This design was run with modified .lib files in place of the original ASAP7 PDK's. Gate delays, capacitances and power were changed (see the excerpt below), so these are not the results of the original ASAP7. The PDK's .lef, .gds and wire RC files are unchanged.

### src/rtl/chan_select_reg.sv
// chan_select_reg: round-robin channel selector with a one-word output register.
//
// Each cycle the block may take one word from the first requesting channel
// at or after a rotating pointer. The word sits in a registered output slot
// (o_data/o_chan/o_valid) until downstream accepts it.
//
// Handshake: a word transfers downstream on a rising edge where
// o_valid & i_ready; a channel is taken on an edge where its o_grant bit is
// high. o_valid never drops without i_ready, and o_data/o_chan are stable
// while o_valid & ~i_ready.
//
// The two-state FSM (EMPTY/FULL) is exposed directly as o_valid.
//
// Optional feature: define CHAN_SELECT_HOLD_LAST_EN to keep the last
// delivered o_data/o_chan visible while EMPTY instead of returning to
// DEFAULT_VAL / channel 0.

module chan_select_reg #(
  parameter int               WIDTH       = 4,
  parameter int               CHANNELS    = 4,
  parameter logic [WIDTH-1:0] DEFAULT_VAL = '0
) (
  input  logic                                              i_clk,
  input  logic                                              i_rst,
  input  logic                                              i_en,
  input  logic [CHANNELS-1:0]                               i_valid,
  input  logic [CHANNELS*WIDTH-1:0]                         i_data,
  output logic [CHANNELS-1:0]                               o_grant,
  output logic                                              o_valid,
  output logic [WIDTH-1:0]                                  o_data,
  output logic [((CHANNELS > 1) ? $clog2(CHANNELS) : 1)-1:0] o_chan,
  input  logic                                              i_ready
);

  localparam int             PW   = (CHANNELS > 1) ? $clog2(CHANNELS) : 1;
  localparam logic [PW:0]    CH_W = (PW+1)'(CHANNELS);
  localparam logic [PW-1:0]  LAST = PW'(CHANNELS - 1);

  typedef enum logic {
    ST_EMPTY = 1'b0,
    ST_FULL  = 1'b1
  } state_t;

  state_t              r_state;
  logic [WIDTH-1:0]    r_data;
  logic [PW-1:0]       r_chan;
  logic [PW-1:0]       r_ptr;

  state_t              w_state_nx;
  logic [WIDTH-1:0]    w_data_nx;
  logic [PW-1:0]       w_chan_nx;
  logic [PW-1:0]       w_ptr_nx;

  logic [PW:0]         w_sum;
  logic                w_found;
  logic [PW-1:0]       w_gidx;
  logic [PW-1:0]       w_ptr_inc;
  logic                w_take;
  logic [CHANNELS-1:0] w_grant;
  logic [WIDTH-1:0]    w_sel;

  // Find the first requesting channel at or after the pointer, wrapping.
  always_comb begin
    w_found = 1'b0;
    w_gidx  = '0;
    w_sum   = '0;
    for (int off = 0; off < CHANNELS; off++) begin
      w_sum = {1'b0, r_ptr} + (PW+1)'(off);
      if (w_sum >= CH_W) w_sum = w_sum - CH_W;
      if (!w_found && i_valid[w_sum[PW-1:0]]) begin
        w_found = 1'b1;
        w_gidx  = w_sum[PW-1:0];
      end
    end
  end

  // A take needs enable, a request, and room in the slot (empty or draining).
  // Reset suppresses it so no grant is shown while i_rst is high.
  assign w_take    = i_en & w_found & ((r_state == ST_EMPTY) | i_ready) & ~i_rst;
  assign w_ptr_inc = (w_gidx == LAST) ? '0 : w_gidx + PW'(1);

  // One-hot grant and the matching data word for the chosen channel.
  always_comb begin
    w_grant = '0;
    w_sel   = '0;
    for (int k = 0; k < CHANNELS; k++) begin
      if (w_gidx == PW'(k)) begin
        w_grant[k] = w_take;
        w_sel      = i_data[k*WIDTH +: WIDTH];
      end
    end
  end

  // Next-state and next-register values; holding is the default.
  always_comb begin
    w_state_nx = r_state;
    w_data_nx  = r_data;
    w_chan_nx  = r_chan;
    w_ptr_nx   = r_ptr;
    if (w_take) begin
      w_state_nx = ST_FULL;
      w_data_nx  = w_sel;
      w_chan_nx  = w_gidx;
      w_ptr_nx   = w_ptr_inc;
    end else if ((r_state == ST_FULL) && i_ready) begin
      w_state_nx = ST_EMPTY;
`ifdef CHAN_SELECT_HOLD_LAST_EN
      // Last delivered word and channel stay visible while idle.
`else
      w_data_nx  = DEFAULT_VAL;
      w_chan_nx  = '0;
`endif
    end
  end

  // State and output registers with asynchronous reset.
  always_ff @(posedge i_clk or posedge i_rst) begin
    if (i_rst) begin
      r_state <= ST_EMPTY;
      r_data  <= DEFAULT_VAL;
      r_chan  <= '0;
      r_ptr   <= '0;
    end else begin
      r_state <= w_state_nx;
      r_data  <= w_data_nx;
      r_chan  <= w_chan_nx;
      r_ptr   <= w_ptr_nx;
    end
  end

  assign o_grant = w_grant;
  assign o_valid = (r_state == ST_FULL);
  assign o_data  = r_data;
  assign o_chan  = r_chan;

endmodule

### config.mk
export PLATFORM = asap7
export DESIGN_NAME = chan_select_reg
export DESIGN_NICKNAME = d
export VERILOG_FILES = /design/src/rtl/chan_select_reg.sv
export SDC_FILE = /design/constraint.sdc
export NUM_CORES = 1
export LEC_CHECK = 0
export BC_NLDM_LIB_FILES = /design/modified/asap7sc7p5t_AO_RVT_FF_nldm_211120.lib /design/modified/asap7sc7p5t_INVBUF_RVT_FF_nldm_220122.lib /design/modified/asap7sc7p5t_OA_RVT_FF_nldm_211120.lib /design/modified/asap7sc7p5t_SIMPLE_RVT_FF_nldm_211120.lib /design/modified/asap7sc7p5t_SEQ_RVT_FF_nldm_220123.lib
export BUFFER_PORTS_ARGS = -buffer_cell BUFx4_ASAP7_75t_R
export CAP_MARGIN = 20
export CORE_MARGIN = 1
export CORE_UTILIZATION = 50
export CORNER = BC
export DETAILED_ROUTE_END_ITERATION = 8
export GPL_TIMING_DRIVEN = 0
export PLACE_DENSITY = 0.89
export SETUP_SLACK_MARGIN = 5.0
export SLEW_MARGIN = 20
export SYNTH_ARGS = -nofsm -noshare
export SYNTH_HDL_FRONTEND = slang
export SYNTH_SLANG_ARGS = --single-unit
### constraint.sdc
# times in ps, capacitances in fF
create_clock -name i_clk -period 310 [get_ports i_clk]
set_input_delay 93 -clock i_clk [delete_from_list [all_inputs] [get_ports i_clk]]
set_output_delay 93 -clock i_clk [all_outputs]
set_load 1 [all_outputs]
### asap7_excerpts/config.mk
# Excerpt of asap7/config.mk
# The design's config.mk overrides what is set with ?=.
export DONT_USE_CELLS          = *x1p*_ASAP7* *xp*_ASAP7*
export DONT_USE_CELLS          += SDF* ICG*
export PLACE_DENSITY ?= 0.60
export MIN_ROUTING_LAYER       ?= M2
export MIN_CLK_ROUTING_LAYER   ?= M4
export MAX_ROUTING_LAYER       ?= M7
### asap7_excerpts/tech.lef
# Excerpt of asap7/lef/asap7_tech_1x_201209.lef
LAYER M2
  TYPE ROUTING ;
  DIRECTION HORIZONTAL ;
  WIDTH 0.018 ;
  PITCH 0.045 0.036 ;
END M2
LAYER M3
  TYPE ROUTING ;
  DIRECTION VERTICAL ;
  PITCH 0.036 ;
  WIDTH 0.018 ;
END M3
LAYER M4
  TYPE ROUTING ;
  DIRECTION HORIZONTAL ;
  PITCH 0.048 ;
  WIDTH 0.024 ;
END M4
LAYER M5
  TYPE ROUTING ;
  DIRECTION VERTICAL ;
  PITCH 0.048 ;
  WIDTH 0.024 ;
END M5
LAYER M6
  TYPE ROUTING ;
  DIRECTION HORIZONTAL ;
  PITCH 0.064 ;
  WIDTH 0.032 ;
END M6
LAYER M7
  TYPE ROUTING ;
  DIRECTION VERTICAL ;
  PITCH 0.064 ;
  WIDTH 0.032 ;
  TYPE ROUTING ;
  DIRECTION VERTICAL ;
END M7
# Excerpt of asap7/lef/asap7sc7p5t_28_R_1x_220121a.lef
SITE asap7sc7p5t
  CLASS CORE ;
  SIZE 0.054 BY 0.270 ;
END asap7sc7p5t
### asap7_excerpts/setRC.tcl
# Excerpt of asap7/setRC.tcl
# Resistance in kohm and capacitance in fF, per um of wire. Final timing uses extracted values instead.
set_layer_rc -layer M2 -resistance 4.62311E-02 -capacitance 1.84542E-01
set_layer_rc -layer M3 -resistance 3.63251E-02 -capacitance 1.53955E-01
set_layer_rc -layer M4 -resistance 2.03083E-02 -capacitance 1.89434E-01
set_layer_rc -layer M5 -resistance 1.93005E-02 -capacitance 1.71593E-01
set_layer_rc -layer M6 -resistance 1.18619E-02 -capacitance 1.76146E-01
set_layer_rc -layer M7 -resistance 1.25311E-02 -capacitance 1.47030E-01
set_wire_rc -signal -resistance 3.23151E-02 -capacitance 1.73323E-01
set_wire_rc -clock -resistance 5.13971E-02 -capacitance 1.44549E-01
### asap7_excerpts/modified/cells.lib
/* Modified .lib (not the original ASAP7 values) */
/* Excerpt of the modified library that the flow read. It holds, for a selection of cell families,
   the type with the most instances after synthesis (run 1). It also covers part of the worst setup
   path after synthesis (run 1). Some of that path's arcs have their delay table, with only the
   index points near the path's slews and loads. The other tables are samples, cut to their first
   index points. All files have the units and conditions of the first. Everything else is left out.
   */
/* /design/modified/asap7sc7p5t_AO_RVT_FF_nldm_211120.lib (modified) */
library (asap7sc7p5t_AO_RVT_FF_nldm_211120) {
  delay_model : table_lookup;
  capacitive_load_unit (1,ff);
  leakage_power_unit : "1pW";
  time_unit : "1ps";
  voltage_unit : "1V";
  nom_voltage : 0.77;
  lu_table_template (delay_template_7x7_x1) {
    variable_1 : input_net_transition;
    variable_2 : total_output_net_capacitance;
  }
  power_lut_template (power_template_7x7_x1) {
    variable_1 : input_transition_time;
    variable_2 : total_output_net_capacitance;
  }
  cell (AO21x1_ASAP7_75t_R) {
    area : 0.08748;
    leakage_power () {
      value : 111.541;
    }
    pin (Y) {
      direction : output;
      function : "(A1 * A2) + (B)";
      timing () {
        related_pin : "A1";
        timing_sense : positive_unate;
        timing_type : combinational;
        cell_rise (delay_template_7x7_x1) {
          index_1 ("5, 10, 20");
          index_2 ("0.72, 1.44, 2.88");
          values ( \
            "10.3366, 12.2435, 15.659", \
            "11.0726, 12.9826, 16.3936", \
            "12.2912, 14.2362, 17.6834" \
          );
        }
      }
      internal_power () {
        related_pin : "B";
        when : "(!A1 * !A2)";
        rise_power (power_template_7x7_x1) {
          index_1 ("5, 10, 20");
          index_2 ("0.72, 1.44");
          values ( \
            "0.155704, 0.163029", \
            "0.148228, 0.154255", \
            "0.14385, 0.149314" \
          );
        }
      }
    }
    pin (A1) {
      direction : input;
      capacitance : 0.663409;
    }
    pin (A2) {
      direction : input;
      capacitance : 0.678565;
    }
    pin (B) {
      direction : input;
      capacitance : 0.678875;
    }
  }
}
/* /design/modified/asap7sc7p5t_INVBUF_RVT_FF_nldm_220122.lib (modified) */
library (asap7sc7p5t_INVBUF_RVT_FF_nldm_211120) {
  lu_table_template (delay_template_7x7_x1) {
    variable_1 : input_net_transition;
    variable_2 : total_output_net_capacitance;
  }
  cell (BUFx3_ASAP7_75t_R) {
    area : 0.08748;
    leakage_power () {
      value : 146.121;
    }
    pin (Y) {
      direction : output;
      function : "A";
      timing () {
        related_pin : "A";
        timing_sense : positive_unate;
        timing_type : combinational;
        cell_rise (delay_template_7x7_x1) {
          index_1 ("5, 10, 20");
          index_2 ("1.44, 2.88, 5.76");
          values ( \
            "7.65541, 8.75866, 10.6712", \
            "8.66435, 9.75322, 11.6585", \
            "10.4448, 11.5467, 13.4603" \
          );
        }
      }
    }
    pin (A) {
      direction : input;
      capacitance : 0.755929;
    }
  }
  cell (INVx1_ASAP7_75t_R) {
    area : 0.04374;
    leakage_power () {
      value : 51.8598;
    }
    pin (Y) {
      direction : output;
      function : "!A";
      timing () {
        related_pin : "A";
        timing_sense : negative_unate;
        timing_type : combinational;
        cell_rise (delay_template_7x7_x1) {
          index_1 ("5, 10");
          index_2 ("2.88, 5.76, 11.52, 23.04");
          values ( \
            "8.20395, 13.8741, 25.2082, 47.8574", \
            "9.44115, 15.1409, 26.4521, 49.0359" \
          );
        }
      }
    }
    pin (A) {
      direction : input;
      capacitance : 0.772599;
    }
  }
}
/* /design/modified/asap7sc7p5t_OA_RVT_FF_nldm_211120.lib (modified) */
library (asap7sc7p5t_OA_RVT_FF_nldm_211120) {
  lu_table_template (delay_template_7x7_x1) {
    variable_1 : input_net_transition;
    variable_2 : total_output_net_capacitance;
  }
  power_lut_template (power_template_7x7_x1) {
    variable_1 : input_transition_time;
    variable_2 : total_output_net_capacitance;
  }
  cell (OA211x2_ASAP7_75t_R) {
    area : 0.11664;
    leakage_power () {
      value : 177.989;
    }
    pin (Y) {
      direction : output;
      function : "(A1 * B * C) + (A2 * B * C)";
      timing () {
        related_pin : "A1";
        timing_sense : positive_unate;
        timing_type : combinational;
        cell_rise (delay_template_7x7_x1) {
          index_1 ("5, 10");
          index_2 ("1.44, 2.88, 5.76");
          values ( \
            "13.1641, 15.1256, 18.3652", \
            "14.1295, 16.0259, 19.2811" \
          );
        }
      }
      internal_power () {
        related_pin : "C";
        when : "(!A1 * A2 * B)";
        rise_power (power_template_7x7_x1) {
          index_1 ("5, 10");
          index_2 ("1.44, 2.88");
          values ( \
            "0.239452, 0.245712", \
            "0.237232, 0.24328" \
          );
        }
      }
    }
    pin (A1) {
      direction : input;
      capacitance : 0.551989;
    }
    pin (A2) {
      direction : input;
      capacitance : 0.581827;
    }
    pin (B) {
      direction : input;
      capacitance : 0.445757;
    }
    pin (C) {
      direction : input;
      capacitance : 0.456206;
    }
  }
}
/* /design/modified/asap7sc7p5t_SIMPLE_RVT_FF_nldm_211120.lib (modified) */
library (asap7sc7p5t_SIMPLE_RVT_FF_nldm_250407) {
  lu_table_template (delay_template_7x7) {
    variable_1 : input_net_transition;
    variable_2 : total_output_net_capacitance;
  }
  cell (AND2x2_ASAP7_75t_R) {
    area : 0.08748;
    cell_leakage_power : 172.726;
    leakage_power () {
      value : 172.726;
    }
    pin (Y) {
      direction : output;
      function : "(A * B)";
      timing () {
        related_pin : "A";
        timing_sense : positive_unate;
        timing_type : combinational;
        cell_rise (delay_template_7x7) {
          index_1 ("10, 20, 40");
          index_2 ("1.44, 2.88, 5.76");
          values ( \
            "11.416, 13.2467, 16.4035", \
            "12.6908, 14.5312, 17.6973", \
            "14.5242, 16.401, 19.6233" \
          );
        }
      }
    }
    pin (A) {
      direction : input;
      capacitance : 0.610769;
    }
    pin (B) {
      direction : input;
      capacitance : 0.623172;
    }
  }
  cell (AND3x2_ASAP7_75t_R) {
    area : 0.10206;
    pin (Y) {
      direction : output;
      function : "(A * B * C)";
      timing () {
        related_pin : "B";
        timing_sense : positive_unate;
        timing_type : combinational;
        cell_rise (delay_template_7x7) {
          index_1 ("20, 40");
          index_2 ("2.88, 5.76, 11.52");
          values ( \
            "19.2655, 22.8027, 28.9558", \
            "21.727, 25.3335, 31.5415" \
          );
        }
      }
    }
    pin (A) {
      direction : input;
      capacitance : 0.706456;
    }
    pin (B) {
      direction : input;
      capacitance : 0.661322;
    }
    pin (C) {
      direction : input;
      capacitance : 0.697159;
    }
  }
  cell (NAND2x1_ASAP7_75t_R) {
    area : 0.08748;
    cell_leakage_power : 101.502;
    leakage_power () {
      value : 101.502;
    }
    pin (Y) {
      direction : output;
      function : "(!A) + (!B)";
      timing () {
        related_pin : "B";
        timing_sense : negative_unate;
        timing_type : combinational;
        cell_fall (delay_template_7x7) {
          index_1 ("10, 20");
          index_2 ("1.44, 2.88, 5.76, 11.52");
          values ( \
            "7.1617, 9.8491, 15.0543, 25.4046", \
            "8.86322, 12.3032, 17.778, 28.133" \
          );
        }
      }
    }
    pin (A) {
      direction : input;
      capacitance : 0.960292;
    }
    pin (B) {
      direction : input;
      capacitance : 0.961689;
    }
  }
  cell (NOR2x2_ASAP7_75t_R) {
    area : 0.1458;
    cell_leakage_power : 193.589;
    leakage_power () {
      value : 193.589;
    }
    pin (Y) {
      direction : output;
      function : "(!A * !B)";
      timing () {
        related_pin : "B";
        timing_sense : negative_unate;
        timing_type : combinational;
        cell_rise (delay_template_7x7) {
          index_1 ("10, 20, 40");
          index_2 ("5.76, 11.52");
          values ( \
            "9.38287, 14.634", \
            "11.578, 16.856", \
            "14.798, 21.2188" \
          );
        }
      }
    }
    pin (A) {
      direction : input;
      capacitance : 1.96073;
    }
    pin (B) {
      direction : input;
      capacitance : 2.07072;
    }
  }
  cell (OR4x1_ASAP7_75t_R) {
    area : 0.10206;
    cell_leakage_power : 110.63;
    leakage_power () {
      value : 110.63;
    }
    pin (Y) {
      direction : output;
      function : "(A) + (B) + (C) + (D)";
      timing () {
        related_pin : "A";
        timing_sense : positive_unate;
        timing_type : combinational;
        cell_rise (delay_template_7x7) {
          index_1 ("5, 10, 20");
          index_2 ("0.72, 1.44");
          values ( \
            "7.55183, 9.11107", \
            "8.63085, 10.192", \
            "10.1182, 11.7105" \
          );
        }
      }
    }
    pin (A) {
      direction : input;
      capacitance : 0.578098;
    }
    pin (B) {
      direction : input;
      capacitance : 0.540008;
    }
    pin (C) {
      direction : input;
      capacitance : 0.538854;
    }
    pin (D) {
      direction : input;
      capacitance : 0.55479;
    }
  }
  cell (TIEHIx1_ASAP7_75t_R) {
    area : 0.04374;
    cell_leakage_power : 1.66915;
    leakage_power () {
      value : 1.66915;
    }
    pin (H) {
      direction : output;
      function : "1";
    }
  }
  cell (XNOR2x2_ASAP7_75t_R) {
    area : 0.16038;
    cell_leakage_power : 185.238;
    leakage_power () {
      value : 185.238;
    }
    pin (Y) {
      direction : output;
      function : "(A * B) + (!A * !B)";
      timing () {
        related_pin : "A";
        timing_sense : non_unate;
        timing_type : combinational;
        cell_rise (delay_template_7x7) {
          index_1 ("5, 10");
          index_2 ("1.44, 2.88, 5.76");
          values ( \
            "13.8927, 15.4118, 18.1392", \
            "14.6668, 16.1895, 18.9142" \
          );
        }
      }
    }
    pin (A) {
      direction : input;
      capacitance : 1.19046;
    }
    pin (B) {
      direction : input;
      capacitance : 1.11577;
    }
  }
}
/* /design/modified/asap7sc7p5t_SEQ_RVT_FF_nldm_220123.lib (modified) */
library (asap7sc7p5t_SEQ_RVT_FF_nldm_220123) {
  lu_table_template (delay_template_7x7) {
    variable_1 : input_net_transition;
    variable_2 : total_output_net_capacitance;
  }
  power_lut_template (passive_power_template_7x1) {
    variable_1 : input_transition_time;
  }
  cell (DFFASRHQNx1_ASAP7_75t_R) {
    area : 0.37908;
    leakage_power () {
      value : 306.98;
    }
    pin (QN) {
      direction : output;
      function : "IQN";
      timing () {
        related_pin : "CLK";
        timing_sense : non_unate;
        timing_type : rising_edge;
        cell_rise (delay_template_7x7) {
          index_1 ("5, 10, 20");
          index_2 ("0.72, 1.44, 2.88");
          values ( \
            "19.9497, 21.8569, 25.0049", \
            "20.7679, 22.6805, 25.83", \
            "22.2301, 24.143, 27.2922" \
          );
        }
      }
    }
    pin (CLK) {
      direction : input;
      capacitance : 0.467931;
      internal_power () {
        when : "(!D * !RESETN * !SETN * !QN)";
        rise_power (passive_power_template_7x1) {
          index_1 ("5, 10");
          values ( \
            "0.38802, 0.382406" \
          );
        }
      }
    }
    pin (D) {
      direction : input;
      capacitance : 0.579789;
    }
    pin (RESETN) {
      direction : input;
      capacitance : 0.746705;
    }
    pin (SETN) {
      direction : input;
      capacitance : 1.08295;
    }
    ff (IQN,IQNN) {
      clear : "!SETN";
      clocked_on : "CLK";
      next_state : "!D";
      preset : "!RESETN";
    }
  }
}
# results with the modified .lib
# The excerpt's cells in the synthesized netlist (run 1)
# synth_cells_by_type
lib_cell	count	area_um2
AO21x1	14	1.225
INVx1	13	0.569
DFFASRHQNx1	9	3.412
OA211x2	9	1.050
AND2x2	3	0.262
NAND2x1	2	0.175
XNOR2x2	1	0.160
NOR2x2	1	0.146
AND3x2	1	0.102
OR4x1	1	0.102
BUFx3	1	0.087
TIEHIx1	1	0.044
types not in the excerpt (11)	19	2.377
total	75	9.710

# Worst setup path after synthesis (run 1), arc by arc
# Ideal clock, no wire load.
# synth_path_start
path_type	input to output
port_arrival_ps	93.0
# synth_arcs
lib_cell	arc	edge_in_out	in_slew_ps	load_cap_fF	cell_delay_ps
INVx1	A->Y	fall->rise	0.0	7.38	15.8
AND3x2	B->Y	rise->rise	33.9	3.43	21.7
NAND2x1	B->Y	rise->fall	12.2	4.83	13.9
NOR2x2	B->Y	fall->rise	22.1	5.83	12.0
AND2x2	A->Y	rise->rise	16.4	1.00	11.7
# synth_capture
arrival_time_ps	168.0
required_ps	217.0
setup_slack_ps	49.0

# results with the modified .lib
==> results of run 1 <==
==> power groups by stage <==
stage	logic [µW]	registers [µW]	clock network (µW)
6_report	126	74.8	30.2
4_1_cts	127	74.6	30.4
3_3_place_gp	125	74.8	0
5_1_grt	132	75.2	32.0
3_5_place_dp	127	75.3	0
2_1_floorplan	92.8	73.8	0
==> cell usage in the layout, fill, tap and decap left out <==
master | netlist | final
AO32x1_ASAP7_75t_R | 1 | 1
AO222x2_ASAP7_75t_R | 4 | 4
BUFx3_ASAP7_75t_R | 1 | 1
OA211x2_ASAP7_75t_R | 9 | 9
AOI21x1_ASAP7_75t_R | 1 | 1
INVx1_ASAP7_75t_R | 13 | 13
AND3x2_ASAP7_75t_R | 1 | 1
NOR2x2_ASAP7_75t_R | 1 | 1
NAND2x1_ASAP7_75t_R | 2 | 2
AND2x4_ASAP7_75t_R | 2 | 2
BUFx4_ASAP7_75t_R | 0 | 34
TIEHIx1_ASAP7_75t_R | 1 | 9
AND2x2_ASAP7_75t_R | 3 | 3
DFFASRHQNx1_ASAP7_75t_R | 9 | 9
OR2x2_ASAP7_75t_R | 1 | 1
AND3x1_ASAP7_75t_R | 3 | 3
OR4x1_ASAP7_75t_R | 1 | 1
AO21x1_ASAP7_75t_R | 14 | 14
OA21x2_ASAP7_75t_R | 3 | 3
OAI21x1_ASAP7_75t_R | 1 | 1
NAND2x2_ASAP7_75t_R | 1 | 1
XNOR2x2_ASAP7_75t_R | 1 | 1
AO221x2_ASAP7_75t_R | 1 | 1
BUFx2_ASAP7_75t_R | 1 | 5
==> cell families (layout without fill, tap and decap cells) <==
logic type,after synthesis,after routing,share of synthesized area [%]
other,1,9,0.450
buffers and inverters,15,53,7.51
AO/OA/AOI/OAI,34,34,39.0
XOR/XNOR,1,1,1.65
AND/OR/NAND/NOR,15,15,16.2
flip-flops,9,9,35.1
==> worst paths after layout <==
kind / startpoint / end / slack [ps] / depth (start not counted)
setup / recovery: i_rst / o_grant[3] / 19 / 7
hold / removal: r_ptr[0] / r_ptr[0] / 28 / 1
setup reg to reg: r_ptr[1] / o_data[2] / 183 / 5
hold reg to reg: r_ptr[0] / r_ptr[0] / 28 / 1
max in group asynchronous: i_rst / o_data[3] / 212 / 2
min in group asynchronous: i_rst / r_ptr[0] / 90 / 2
==> layout make-up <==
class                           instances  share of cell area, %
Tap cell                               32                   6.32
Clock buffer                            4                   1.98
Tie cell                                9                   2.67
Buffer                                  2                   1.09
Sequential cell                         9                   23.1
Multi-Input combinational cell         50                   37.5
Inverter                               13                   3.85
Timing Repair Buffer                   34                   23.5
==> layer usage <==
layer | vias up | part of all wire (%)
M1 | 356 | -
M2 | 449 | 36
M3 | 44 | 45
M4 | 27 | 7.4
M5 | 0 | 11
M6 | 0 | 0
M7 | - | 0
==> state kept, by name, summed over array words and instances (netlist names) <==
signal and flops:
o_valid 1, r_ptr 2, o_data 4, o_chan 2
==> per-stage QoR <==
stage / total power (µW) / hold slack, ps / instances / area (µm²)
6_report: 231 / 27.7 / 153 / 14.8
5_1_grt: 239 / 28.1 / 153 / 14.8
4_1_cts: 232 / 27.1 / 153 / 14.8
3_5_place_dp: 202 / 26.9 / 149 / 14.5
3_3_place_gp: 200 / 26.5 / 149 / 14.5
2_1_floorplan: 167 / 24.7 / 83 / 10.1
==> flow_results.xml, run 1 <==
<?xml version="1.0" encoding="UTF-8"?>
<metrics>
  <group name="sta">
    <metric name="setup_viol" unit="">0</metric>
    <metric name="maxSlewViolCount" unit="">0</metric>
    <metric name="worst-slew-pin-transition" unit="ps">41.7</metric>
    <metric name="final.setup.tns" unit="ps">0</metric>
    <metric name="fmaxAchievable" unit="GHz">3.44</metric>
    <metric name="timing.final.ws_setup" unit="ps">19.2</metric>
    <metric name="final.period_utilization" unit="%">93.8</metric>
    <metric name="final.setup_skew" unit="ps">0.829</metric>
    <metric name="slew-limit-headroom" unit="%">87.0</metric>
    <metric name="fin_crit" unit="ps">291</metric>
    <metric name="grt_setup_unrepaired" unit="">false</metric>
    <metric name="finalHoldViolCount" unit="">0</metric>
  </group>
  <group name="global_routing">
    <metric name="grt_total_usage" unit="%">6.41</metric>
    <metric name="maximum_number_of_pins_on_one_net_before_global_route_repair" unit="">11</metric>
    <metric name="grt_util_m2" unit="%">12.8</metric>
    <metric name="groute.layer.m3.usage" unit="%">11.5</metric>
    <metric name="grt_first_pass_wirelength" unit="µm">339</metric>
    <metric name="grt_pass1_vias" unit="">855</metric>
    <metric name="grt_remaining_overflow" unit="">0</metric>
    <metric name="globalRoute.busiestLayer" unit="">M2</metric>
    <metric name="globalRoutem4Util" unit="%">1.73</metric>
  </group>
  <group name="clock_tree">
    <metric name="clk-insertion-delay-late" unit="ps">18</metric>
    <metric name="ctsHtreeMaxLevel" unit="">1</metric>
    <metric name="cts_tree" unit="">built</metric>
    <metric name="cts_buffers" unit="">3</metric>
    <metric name="cts_post_setup_buffers_inserted" unit="">0</metric>
    <metric name="post_cts_resize_count" unit="">0</metric>
    <metric name="clk_root_buffer_cell" unit="">BUFx2_ASAP7_75t_R</metric>
    <metric name="clkTransAtPathRegs" unit="ps">8</metric>
    <metric name="clock-sinks" unit="">9</metric>
    <metric name="hold_bufs_at_cts" unit="">0</metric>
    <metric name="cts-root-to-sink-buffers" unit="">2</metric>
  </group>
  <group name="drt">
    <metric name="remaining_drc_errors" unit="">0</metric>
    <metric name="detail_route.first_pass.iterations" unit="">3</metric>
    <metric name="ant_nets" unit="">0</metric>
    <metric name="dr_total_vias" unit="">876</metric>
    <metric name="drt-vias-per-instance" unit="">5.73</metric>
    <metric name="m4WireLength" unit="µm">15</metric>
    <metric name="initial_detailed_routing_violation_count" unit="">26</metric>
    <metric name="m3_wirelength" unit="µm">91</metric>
    <metric name="drt-m2-wl" unit="µm">73</metric>
    <metric name="routed_wire_length_per_instance" unit="µm">1.33</metric>
    <metric name="route.final.wire_length" unit="µm">203</metric>
  </group>
  <group name="floorplan">
    <metric name="core_region_area" unit="µm²">18.9</metric>
    <metric name="pin_count" unit="">35</metric>
    <metric name="start_util" unit="%">51.4</metric>
    <metric name="floorplan.die.height" unit="µm">6.41</metric>
    <metric name="die_area" unit="µm²">41.0</metric>
    <metric name="placementRows" unit="">16</metric>
    <metric name="floorplan.die.width" unit="µm">6.41</metric>
  </group>
  <group name="synth">
    <metric name="yosysMostFrequentCell" unit="">AO21x1_ASAP7_75t_R</metric>
    <metric name="ys_top_cells_by_count" unit="">14 x AO21x1_ASAP7_75t_R, 13 x INVx1_ASAP7_75t_R, 9 x DFFASRHQNx1_ASAP7_75t_R, 9 x OA211x2_ASAP7_75t_R, 4 x AO222x2_ASAP7_75t_R</metric>
    <metric name="postSynth.topFlopCell" unit="">DFFASRHQNx1_ASAP7_75t_R</metric>
    <metric name="ys_types" unit="">23</metric>
    <metric name="synth.area.top_cells" unit="">DFFASRHQNx1_ASAP7_75t_R 35%, AO21x1_ASAP7_75t_R 13%, OA211x2_ASAP7_75t_R 11%</metric>
    <metric name="share_of_the_synthesized_area_in_the_top_cell_type" unit="%">35.1</metric>
    <metric name="synth-seq-area-share" unit="%">35.1</metric>
    <metric name="mappedNetlistArea" unit="µm²">9.71</metric>
    <metric name="synth_top_cell_by_area" unit="">DFFASRHQNx1_ASAP7_75t_R</metric>
    <metric name="yosysWarningCount" unit="">1</metric>
    <metric name="syn-instance-count" unit="">75</metric>
    <metric name="synth-async-reset-ratio" unit="%">100</metric>
    <metric name="synth-seq-cells" unit="">9</metric>
    <metric name="avgSynthCellArea" unit="µm²">0.129</metric>
  </group>
  <group name="final_layout">
    <metric name="drive_gt1_share" unit="%">55.4</metric>
    <metric name="postLayoutCoreUtil" unit="%">78.1</metric>
    <metric name="fill_cell_instance_count_of_the_final_layout" unit="">107</metric>
    <metric name="diodes" unit="">0</metric>
    <metric name="total_number_of_nets_in_the_final_design" unit="">146</metric>
    <metric name="syn_to_final_growth" unit="%">52.0</metric>
    <metric name="multiInputGateArea" unit="µm²">5.53</metric>
    <metric name="sequential_cell_area" unit="µm²">3.41</metric>
  </group>
  <group name="power_and_ir_drop">
    <metric name="ir_drop" unit="mV">5.15</metric>
    <metric name="power.sequential.fraction" unit="%">32.3</metric>
    <metric name="p_switching" unit="µW">76.5</metric>
    <metric name="netSwitchingFraction" unit="%">33.1</metric>
    <metric name="power_per_cell_area" unit="nW/µm²">15700</metric>
    <metric name="power.share.clock" unit="%">13.1</metric>
    <metric name="pwr-share-comb" unit="%">54.6</metric>
    <metric name="p_int" unit="µW">155</metric>
    <metric name="p_leak" unit="µW">0.0112</metric>
  </group>
  <group name="worst_setup_path">
    <metric name="cp_cell_sequence" unit="">BUFx4 -&gt; INVx1 -&gt; AND3x2 -&gt; NAND2x1 -&gt; NOR2x2 -&gt; AND2x2 -&gt; BUFx4</metric>
    <metric name="critPathMostFrequentCell" unit="">BUFx4_ASAP7_75t_R</metric>
    <metric name="timing.critical_path.slowest_stage_cell" unit="">AND3x2_ASAP7_75t_R</metric>
    <metric name="setup.worst_path.start_class" unit="">input pin</metric>
    <metric name="timing.setup.critical_path_class" unit="">input pin to primary output</metric>
    <metric name="setup.worst_path.end_class" unit="">primary output</metric>
    <metric name="cp.required" unit="ps">217</metric>
    <metric name="cp_top_family" unit="">simple AND/OR/NAND/NOR gates</metric>
    <metric name="critical_path.n_buffers_inverters" unit="">3</metric>
    <metric name="cp.arrival" unit="ps">198</metric>
    <metric name="worstPathMaxFanout" unit="">10</metric>
    <metric name="worst_path_largest_cell_delay" unit="ps">23</metric>
  </group>
  <group name="flow_run">
    <metric name="maxCapViolations" unit="">0</metric>
  </group>
  <group name="outcome">
    <metric name="outcome" unit="">complete, no violations</metric>
  </group>
  <group name="placement">
    <metric name="detailedPlace.worstSlack" unit="ps">20.1</metric>
    <metric name="place_congestion" unit="">0.481</metric>
    <metric name="detailed_place_hpwl" unit="µm">176</metric>
    <metric name="port-buffer-count" unit="">34</metric>
  </group>
  <group name="min_path">
    <metric name="timing.hold.worst.class" unit="">flop to flop</metric>
  </group>
</metrics>
Power figures use the tool's default switching activity.
==> run 2: changes to the inputs <==
- PLACE_DENSITY: 0.89 -> not set
- PLACE_DENSITY_LB_ADDON: not set -> 0.05
# results with the modified .lib
==> run 2 against run 1 <==
Utilization stayed put. Non-clock buffer count stayed put. Sequential share of layout area stayed put. Clock power hardly changed. Global-route usage is 0.41 points higher.
==> flow_results.xml, run 2 (synthesis gave the netlist of run 1 again) <==
<?xml version="1.0" encoding="UTF-8"?>
<metrics>
  <group name="outcome">
    <metric name="outcome" unit="">complete, no violations</metric>
  </group>
  <group name="worst_setup_path">
    <metric name="worstPathMaxFanout" unit="">10</metric>
    <metric name="timing.setup.critical_path_class" unit="">input pin to primary output</metric>
    <metric name="critPathMostFrequentCell" unit="">BUFx4_ASAP7_75t_R</metric>
    <metric name="critical_path.n_buffers_inverters" unit="">3</metric>
    <metric name="worst_path_largest_cell_delay" unit="ps">23</metric>
    <metric name="cp.arrival" unit="ps">199</metric>
    <metric name="cp.required" unit="ps">217</metric>
    <metric name="setup.worst_path.start_class" unit="">input pin</metric>
    <metric name="cp_cell_sequence" unit="">BUFx4 -&gt; INVx1 -&gt; AND3x2 -&gt; NAND2x1 -&gt; NOR2x2 -&gt; AND2x2 -&gt; BUFx4</metric>
    <metric name="cp_top_family" unit="">simple AND/OR/NAND/NOR gates</metric>
    <metric name="timing.critical_path.slowest_stage_cell" unit="">AND3x2_ASAP7_75t_R</metric>
    <metric name="setup.worst_path.end_class" unit="">primary output</metric>
  </group>
  <group name="global_routing">
    <metric name="grt_util_m2" unit="%">13.4</metric>
    <metric name="grt_total_usage" unit="%">6.82</metric>
    <metric name="grt_remaining_overflow" unit="">0</metric>
    <metric name="globalRoute.busiestLayer" unit="">M2</metric>
    <metric name="grt_pass1_vias" unit="">904</metric>
    <metric name="groute.layer.m3.usage" unit="%">12.8</metric>
    <metric name="globalRoutem4Util" unit="%">2.86</metric>
    <metric name="grt_first_pass_wirelength" unit="µm">364</metric>
    <metric name="maximum_number_of_pins_on_one_net_before_global_route_repair" unit="">11</metric>
  </group>
  <group name="clock_tree">
    <metric name="hold_bufs_at_cts" unit="">0</metric>
    <metric name="clk-insertion-delay-late" unit="ps">18</metric>
    <metric name="cts_buffers" unit="">3</metric>
    <metric name="cts_post_setup_buffers_inserted" unit="">0</metric>
    <metric name="cts-root-to-sink-buffers" unit="">2</metric>
    <metric name="post_cts_resize_count" unit="">0</metric>
    <metric name="ctsHtreeMaxLevel" unit="">1</metric>
    <metric name="clkTransAtPathRegs" unit="ps">8</metric>
    <metric name="cts_tree" unit="">built</metric>
    <metric name="clock-sinks" unit="">9</metric>
    <metric name="clk_root_buffer_cell" unit="">BUFx2_ASAP7_75t_R</metric>
  </group>
  <group name="floorplan">
    <metric name="floorplan.die.height" unit="µm">6.41</metric>
    <metric name="start_util" unit="%">51.4</metric>
    <metric name="core_region_area" unit="µm²">18.9</metric>
    <metric name="floorplan.die.width" unit="µm">6.41</metric>
    <metric name="die_area" unit="µm²">41.0</metric>
    <metric name="pin_count" unit="">35</metric>
    <metric name="placementRows" unit="">16</metric>
  </group>
  <group name="drt">
    <metric name="dr_total_vias" unit="">899</metric>
    <metric name="initial_detailed_routing_violation_count" unit="">13</metric>
    <metric name="drt-vias-per-instance" unit="">5.88</metric>
    <metric name="detail_route.first_pass.iterations" unit="">2</metric>
    <metric name="routed_wire_length_per_instance" unit="µm">1.37</metric>
    <metric name="remaining_drc_errors" unit="">0</metric>
    <metric name="ant_nets" unit="">0</metric>
    <metric name="drt-m2-wl" unit="µm">74</metric>
    <metric name="route.final.wire_length" unit="µm">210</metric>
    <metric name="m3_wirelength" unit="µm">98</metric>
    <metric name="m4WireLength" unit="µm">20</metric>
  </group>
  <group name="final_layout">
    <metric name="diodes" unit="">0</metric>
    <metric name="mostFrequentLayoutCells" unit="">34 x BUFx4_ASAP7_75t_R, 14 x AO21x1_ASAP7_75t_R, 13 x INVx1_ASAP7_75t_R</metric>
    <metric name="fill_cell_instance_count_of_the_final_layout" unit="">114</metric>
    <metric name="drive_gt1_share" unit="%">55.4</metric>
    <metric name="total_number_of_nets_in_the_final_design" unit="">146</metric>
    <metric name="final_cells" unit="">153</metric>
    <metric name="syn_to_final_growth" unit="%">52.0</metric>
    <metric name="final_common_cell" unit="">BUFx4_ASAP7_75t_R</metric>
    <metric name="number_of_flip_flops_under_the_largest_register_name" unit="">4</metric>
  </group>
  <group name="sta">
    <metric name="fin_crit" unit="ps">292</metric>
    <metric name="grt_setup_unrepaired" unit="">false</metric>
    <metric name="worst-slew-pin-transition" unit="ps">41.9</metric>
    <metric name="fmaxAchievable" unit="GHz">3.42</metric>
    <metric name="slew-limit-headroom" unit="%">86.9</metric>
    <metric name="finalHoldViolCount" unit="">0</metric>
    <metric name="maxSlewViolCount" unit="">0</metric>
    <metric name="final.setup.tns" unit="ps">0</metric>
    <metric name="setup_viol" unit="">0</metric>
    <metric name="final.setup_skew" unit="ps">1.07</metric>
    <metric name="final.period_utilization" unit="%">94.2</metric>
  </group>
  <group name="flow_run">
    <metric name="maxCapViolations" unit="">0</metric>
  </group>
  <group name="placement">
    <metric name="place_congestion" unit="">0.482</metric>
    <metric name="port-buffer-count" unit="">34</metric>
    <metric name="dp_cells" unit="">149</metric>
    <metric name="detailed_place_hpwl" unit="µm">179</metric>
  </group>
  <group name="power_and_ir_drop">
    <metric name="p_leak" unit="µW">0.0112</metric>
    <metric name="power_per_cell_area" unit="nW/µm²">15700</metric>
    <metric name="ir_drop" unit="mV">4.53</metric>
  </group>
  <group name="min_path">
    <metric name="timing.hold.worst.class" unit="">flop to flop</metric>
  </group>
</metrics>
-- run 2: final timing paths --
path	from	endpoint	slack, ps	cells past startpoint
min	r_ptr[0]	r_ptr[0]	28	1
max reg2reg	r_ptr[1]	o_data[3]	182	5
max in group asynchronous	i_rst	o_data[0]	212	2
min in group asynchronous	i_rst	o_data[3]	91	2
max	i_rst	o_grant[1]	18	7
min reg2reg	r_ptr[0]	r_ptr[0]	28	1
-- run 2: cell type report --
type                       instances  area [µm²]  area share, %
buffer                             2       0.160           1.09
inverter                          13       0.569           3.85
tie                                9       0.394           2.67
multi-input combinational         50        5.53           37.5
timing repair buffer              34        3.47           23.5
tap                               32       0.933           6.32
sequential                         9        3.41           23.1
clock buffer                       4       0.292           1.98
-- run 2: per-layer routing --
metal | up-vias | part of all wire, %
M1 | 356 | -
M2 | 471 | 35
M3 | 52 | 47
M4 | 20 | 9.5
M5 | 0 | 7.6
M6 | 0 | 0
M7 | - | 0
-- run 2: power breakdown --
group	leakage, µW	internal, µW	switching, µW
logic	0.00935	74.9	52.1
registers	0.00162	64.1	10.7
clock network	0.000195	15.8	14.5
total	0.0112	155	77.3
-- run 2: per-stage QoR --
step	area, µm²	worst slack, ps	hold WS (ps)	total power, µW	utilization [%]
2_1_floorplan	10.1	49.0	24.7	167	-
3_3_place_gp	14.5	19.5	26.7	201	76.5
3_5_place_dp	14.5	18.8	27.1	203	76.5
4_1_cts	14.8	18.4	27.2	233	78.1
5_1_grt	14.8	13.1	29.2	241	78.1
6_report	14.8	17.8	27.8	232	78.1
==> run 3: changes to the inputs <==
- ABC_AREA: not set -> 1
# results with the modified .lib
==> run 3 against run 2 <==
Global-route usage is 0.19 points lower. Sequential cell count stayed put. Final cell count is 44% higher. Highest routed layer unchanged.
==> flow_results.xml, run 3 <==
<?xml version="1.0" encoding="UTF-8"?>
<metrics>
  <group name="synth">
    <metric name="ys_top_cells_by_count" unit="">30 x INVx1_ASAP7_75t_R, 19 x NOR2x1_ASAP7_75t_R, 19 x OAI21x1_ASAP7_75t_R</metric>
    <metric name="ys_types" unit="">26</metric>
    <metric name="synth_top_cell_by_area" unit="">DFFASRHQNx1_ASAP7_75t_R</metric>
    <metric name="synth-seq-cells" unit="">9</metric>
    <metric name="synth.area.top_cells" unit="">DFFASRHQNx1_ASAP7_75t_R 23%, OAI21x1_ASAP7_75t_R 15%, NOR3x1_ASAP7_75t_R 13%</metric>
    <metric name="mappedNetlistArea" unit="µm²">14.9</metric>
    <metric name="postSynth.topFlopCell" unit="">DFFASRHQNx1_ASAP7_75t_R</metric>
    <metric name="yosysMostFrequentCell" unit="">INVx1_ASAP7_75t_R</metric>
    <metric name="synth-seq-area-share" unit="%">22.9</metric>
    <metric name="avgSynthCellArea" unit="µm²">0.114</metric>
    <metric name="syn-instance-count" unit="">130</metric>
    <metric name="share_of_the_synthesized_area_in_the_top_cell_type" unit="%">22.9</metric>
    <metric name="synth-async-reset-ratio" unit="%">100</metric>
    <metric name="yosysWarningCount" unit="">1</metric>
  </group>
  <group name="final_layout">
    <metric name="fin_area" unit="µm²">20.9</metric>
    <metric name="final_common_cell" unit="">BUFx4_ASAP7_75t_R</metric>
    <metric name="mostFrequentLayoutCells" unit="">34 x BUFx4_ASAP7_75t_R, 30 x INVx1_ASAP7_75t_R, 19 x NOR2x1_ASAP7_75t_R, 19 x OAI21x1_ASAP7_75t_R, 12 x NOR3x1_ASAP7_75t_R</metric>
    <metric name="diodes" unit="">0</metric>
    <metric name="number_of_flip_flops_under_the_largest_register_name" unit="">4</metric>
    <metric name="total_number_of_nets_in_the_final_design" unit="">207</metric>
    <metric name="syn_to_final_growth" unit="%">40.3</metric>
    <metric name="postLayoutCoreUtil" unit="%">75.3</metric>
    <metric name="drive_gt1_share" unit="%">35.2</metric>
  </group>
  <group name="worst_setup_path">
    <metric name="setup.worst_path.start_class" unit="">input pin</metric>
    <metric name="timing.setup.critical_path_class" unit="">input pin to primary output</metric>
    <metric name="setup.worst_path.end_class" unit="">primary output</metric>
    <metric name="timing.rr.start" unit="">r_ptr[0]</metric>
    <metric name="cp.required" unit="ps">217</metric>
    <metric name="worstPathMaxFanout" unit="">10</metric>
    <metric name="setup.worst_path.start" unit="">i_valid[3]</metric>
    <metric name="cp.arrival" unit="ps">212</metric>
  </group>
  <group name="floorplan">
    <metric name="start_util" unit="%">53.7</metric>
    <metric name="floorplan.die.width" unit="µm">7.45</metric>
    <metric name="pin_count" unit="">35</metric>
    <metric name="core_region_area" unit="µm²">27.7</metric>
    <metric name="floorplan.die.height" unit="µm">7.45</metric>
    <metric name="die_area" unit="µm²">55.5</metric>
    <metric name="placementRows" unit="">19</metric>
  </group>
  <group name="placement">
    <metric name="detailed_place_hpwl" unit="µm">229</metric>
    <metric name="post_placement_cell_area" unit="µm²">19.8</metric>
    <metric name="place_congestion" unit="">0.474</metric>
    <metric name="port-buffer-count" unit="">34</metric>
  </group>
  <group name="min_path">
    <metric name="timing.hold.worst.class" unit="">flop to flop</metric>
    <metric name="hold_sp" unit="">o_data[3]</metric>
  </group>
  <group name="outcome">
    <metric name="outcome" unit="">complete, no violations</metric>
  </group>
  <group name="drt">
    <metric name="ant_nets" unit="">0</metric>
    <metric name="remaining_drc_errors" unit="">0</metric>
    <metric name="routed_wire_length_per_instance" unit="µm">1.25</metric>
    <metric name="detail_route.first_pass.iterations" unit="">2</metric>
    <metric name="drt-vias-per-instance" unit="">5.38</metric>
    <metric name="route.final.wire_length" unit="µm">275</metric>
    <metric name="initial_detailed_routing_violation_count" unit="">16</metric>
    <metric name="dr_total_vias" unit="">1183</metric>
  </group>
  <group name="global_routing">
    <metric name="grt_first_pass_wirelength" unit="µm">485</metric>
    <metric name="globalRoute.busiestLayer" unit="">M2</metric>
    <metric name="groute.layer.m3.usage" unit="%">11.6</metric>
    <metric name="grt_total_usage" unit="%">6.63</metric>
    <metric name="grt_util_m2" unit="%">15.2</metric>
    <metric name="maximum_number_of_pins_on_one_net_before_global_route_repair" unit="">11</metric>
    <metric name="grt_remaining_overflow" unit="">0</metric>
    <metric name="grt_pass1_vias" unit="">1171</metric>
    <metric name="globalRoutem4Util" unit="%">0.942</metric>
  </group>
  <group name="sta">
    <metric name="slew-limit-headroom" unit="%">86.7</metric>
    <metric name="final.setup.tns" unit="ps">0</metric>
    <metric name="worst-slew-pin-transition" unit="ps">42.5</metric>
    <metric name="grt_setup_unrepaired" unit="">true</metric>
    <metric name="finalHoldViolCount" unit="">0</metric>
    <metric name="maxSlewViolCount" unit="">0</metric>
    <metric name="final.setup_skew" unit="ps">0.235</metric>
    <metric name="setup_viol" unit="">0</metric>
    <metric name="fmaxAchievable" unit="GHz">3.28</metric>
    <metric name="final.period_utilization" unit="%">98.4</metric>
    <metric name="worst_hold_slack" unit="ps">30.8</metric>
    <metric name="fin_crit" unit="ps">305</metric>
  </group>
  <group name="clock_tree">
    <metric name="cts-root-to-sink-buffers" unit="">2</metric>
    <metric name="clk-insertion-delay-late" unit="ps">18</metric>
    <metric name="hold_bufs_at_cts" unit="">0</metric>
    <metric name="cts_tree" unit="">built</metric>
    <metric name="cts_buffers" unit="">3</metric>
    <metric name="clock-sinks" unit="">9</metric>
    <metric name="clkTransAtPathRegs" unit="ps">10</metric>
    <metric name="clk_root_buffer_cell" unit="">BUFx2_ASAP7_75t_R</metric>
    <metric name="ctsHtreeMaxLevel" unit="">1</metric>
  </group>
  <group name="flow_run">
    <metric name="maxCapViolations" unit="">0</metric>
  </group>
</metrics>
## run 3: final timing paths
path	end	slack, ps	cells after the start
max in group asynchronous	o_valid	213	2
worst max-delay path	o_grant[0]	5	11
worst min register to register	o_data[3]	31	3
worst min-delay path	o_data[3]	31	3
min in group asynchronous	o_chan[0]	90	2
worst max register to register	o_data[1]	136	13
## run 3: what timing repair did
item                                    in CTS  in global routing
pin swaps                                    0                  3
hold endpoints to repair                     0                  0
setup buffers                                2                  4
resized for setup                            0                  5
endpoints found under the setup margin       3                  4
## run 3: cells by family after synthesis
logic type	after synthesis	synth area share [%]
and+or+nand+nor	56	41.4
buffers and inverters	36	12.9
AOI/OAI and AO/OA	26	20.3
DFF	9	22.9
xor gates and xnor gates	2	2.16
other	1	0.294
## run 3: critical path: stages
cell                 delay [ps]
BUFx4_ASAP7_75t_R            11
AND2x2_ASAP7_75t_R           12
OAI21x1_ASAP7_75t_R           9
NAND2x2_ASAP7_75t_R          13
NOR2x1_ASAP7_75t_R            9
NAND2x1_ASAP7_75t_R          10
OAI21x1_ASAP7_75t_R           8
BUFx6f_ASAP7_75t_R           11
INVx1_ASAP7_75t_R             8
AND3x1_ASAP7_75t_R           13
BUFx4_ASAP7_75t_R            11
## run 3: cell type report
type,instances,area [µm²]
Tap cell,38,1.11
Fill cell,163,6.84
Buffer,4,0.510
Multi-Input combinational cell,84,9.55
Tie cell,9,0.394
Inverter,32,1.47
Timing Repair Buffer,40,4.05
Clock buffer,4,0.365
Sequential cell,9,3.41
## run 3: per-layer routing
metal,up-vias,wire length [µm]
M4,21,16
M6,0,0
M5,0,23
M3,63,127
M7,-,0
M2,607,108
M1,492,-
## run 3: through the flow
step,cells,setup slack [ps]
after CTS,216,0.737
after global placement,210,-12.8
after floorplan,138,17.2
final,220,5.07
after detailed placement,210,-14.1
after global routing,220,0.510
Power of run 3 is not shown: default switching activity piles up to over one toggle a cycle in this logic, so the estimate is an artifact.
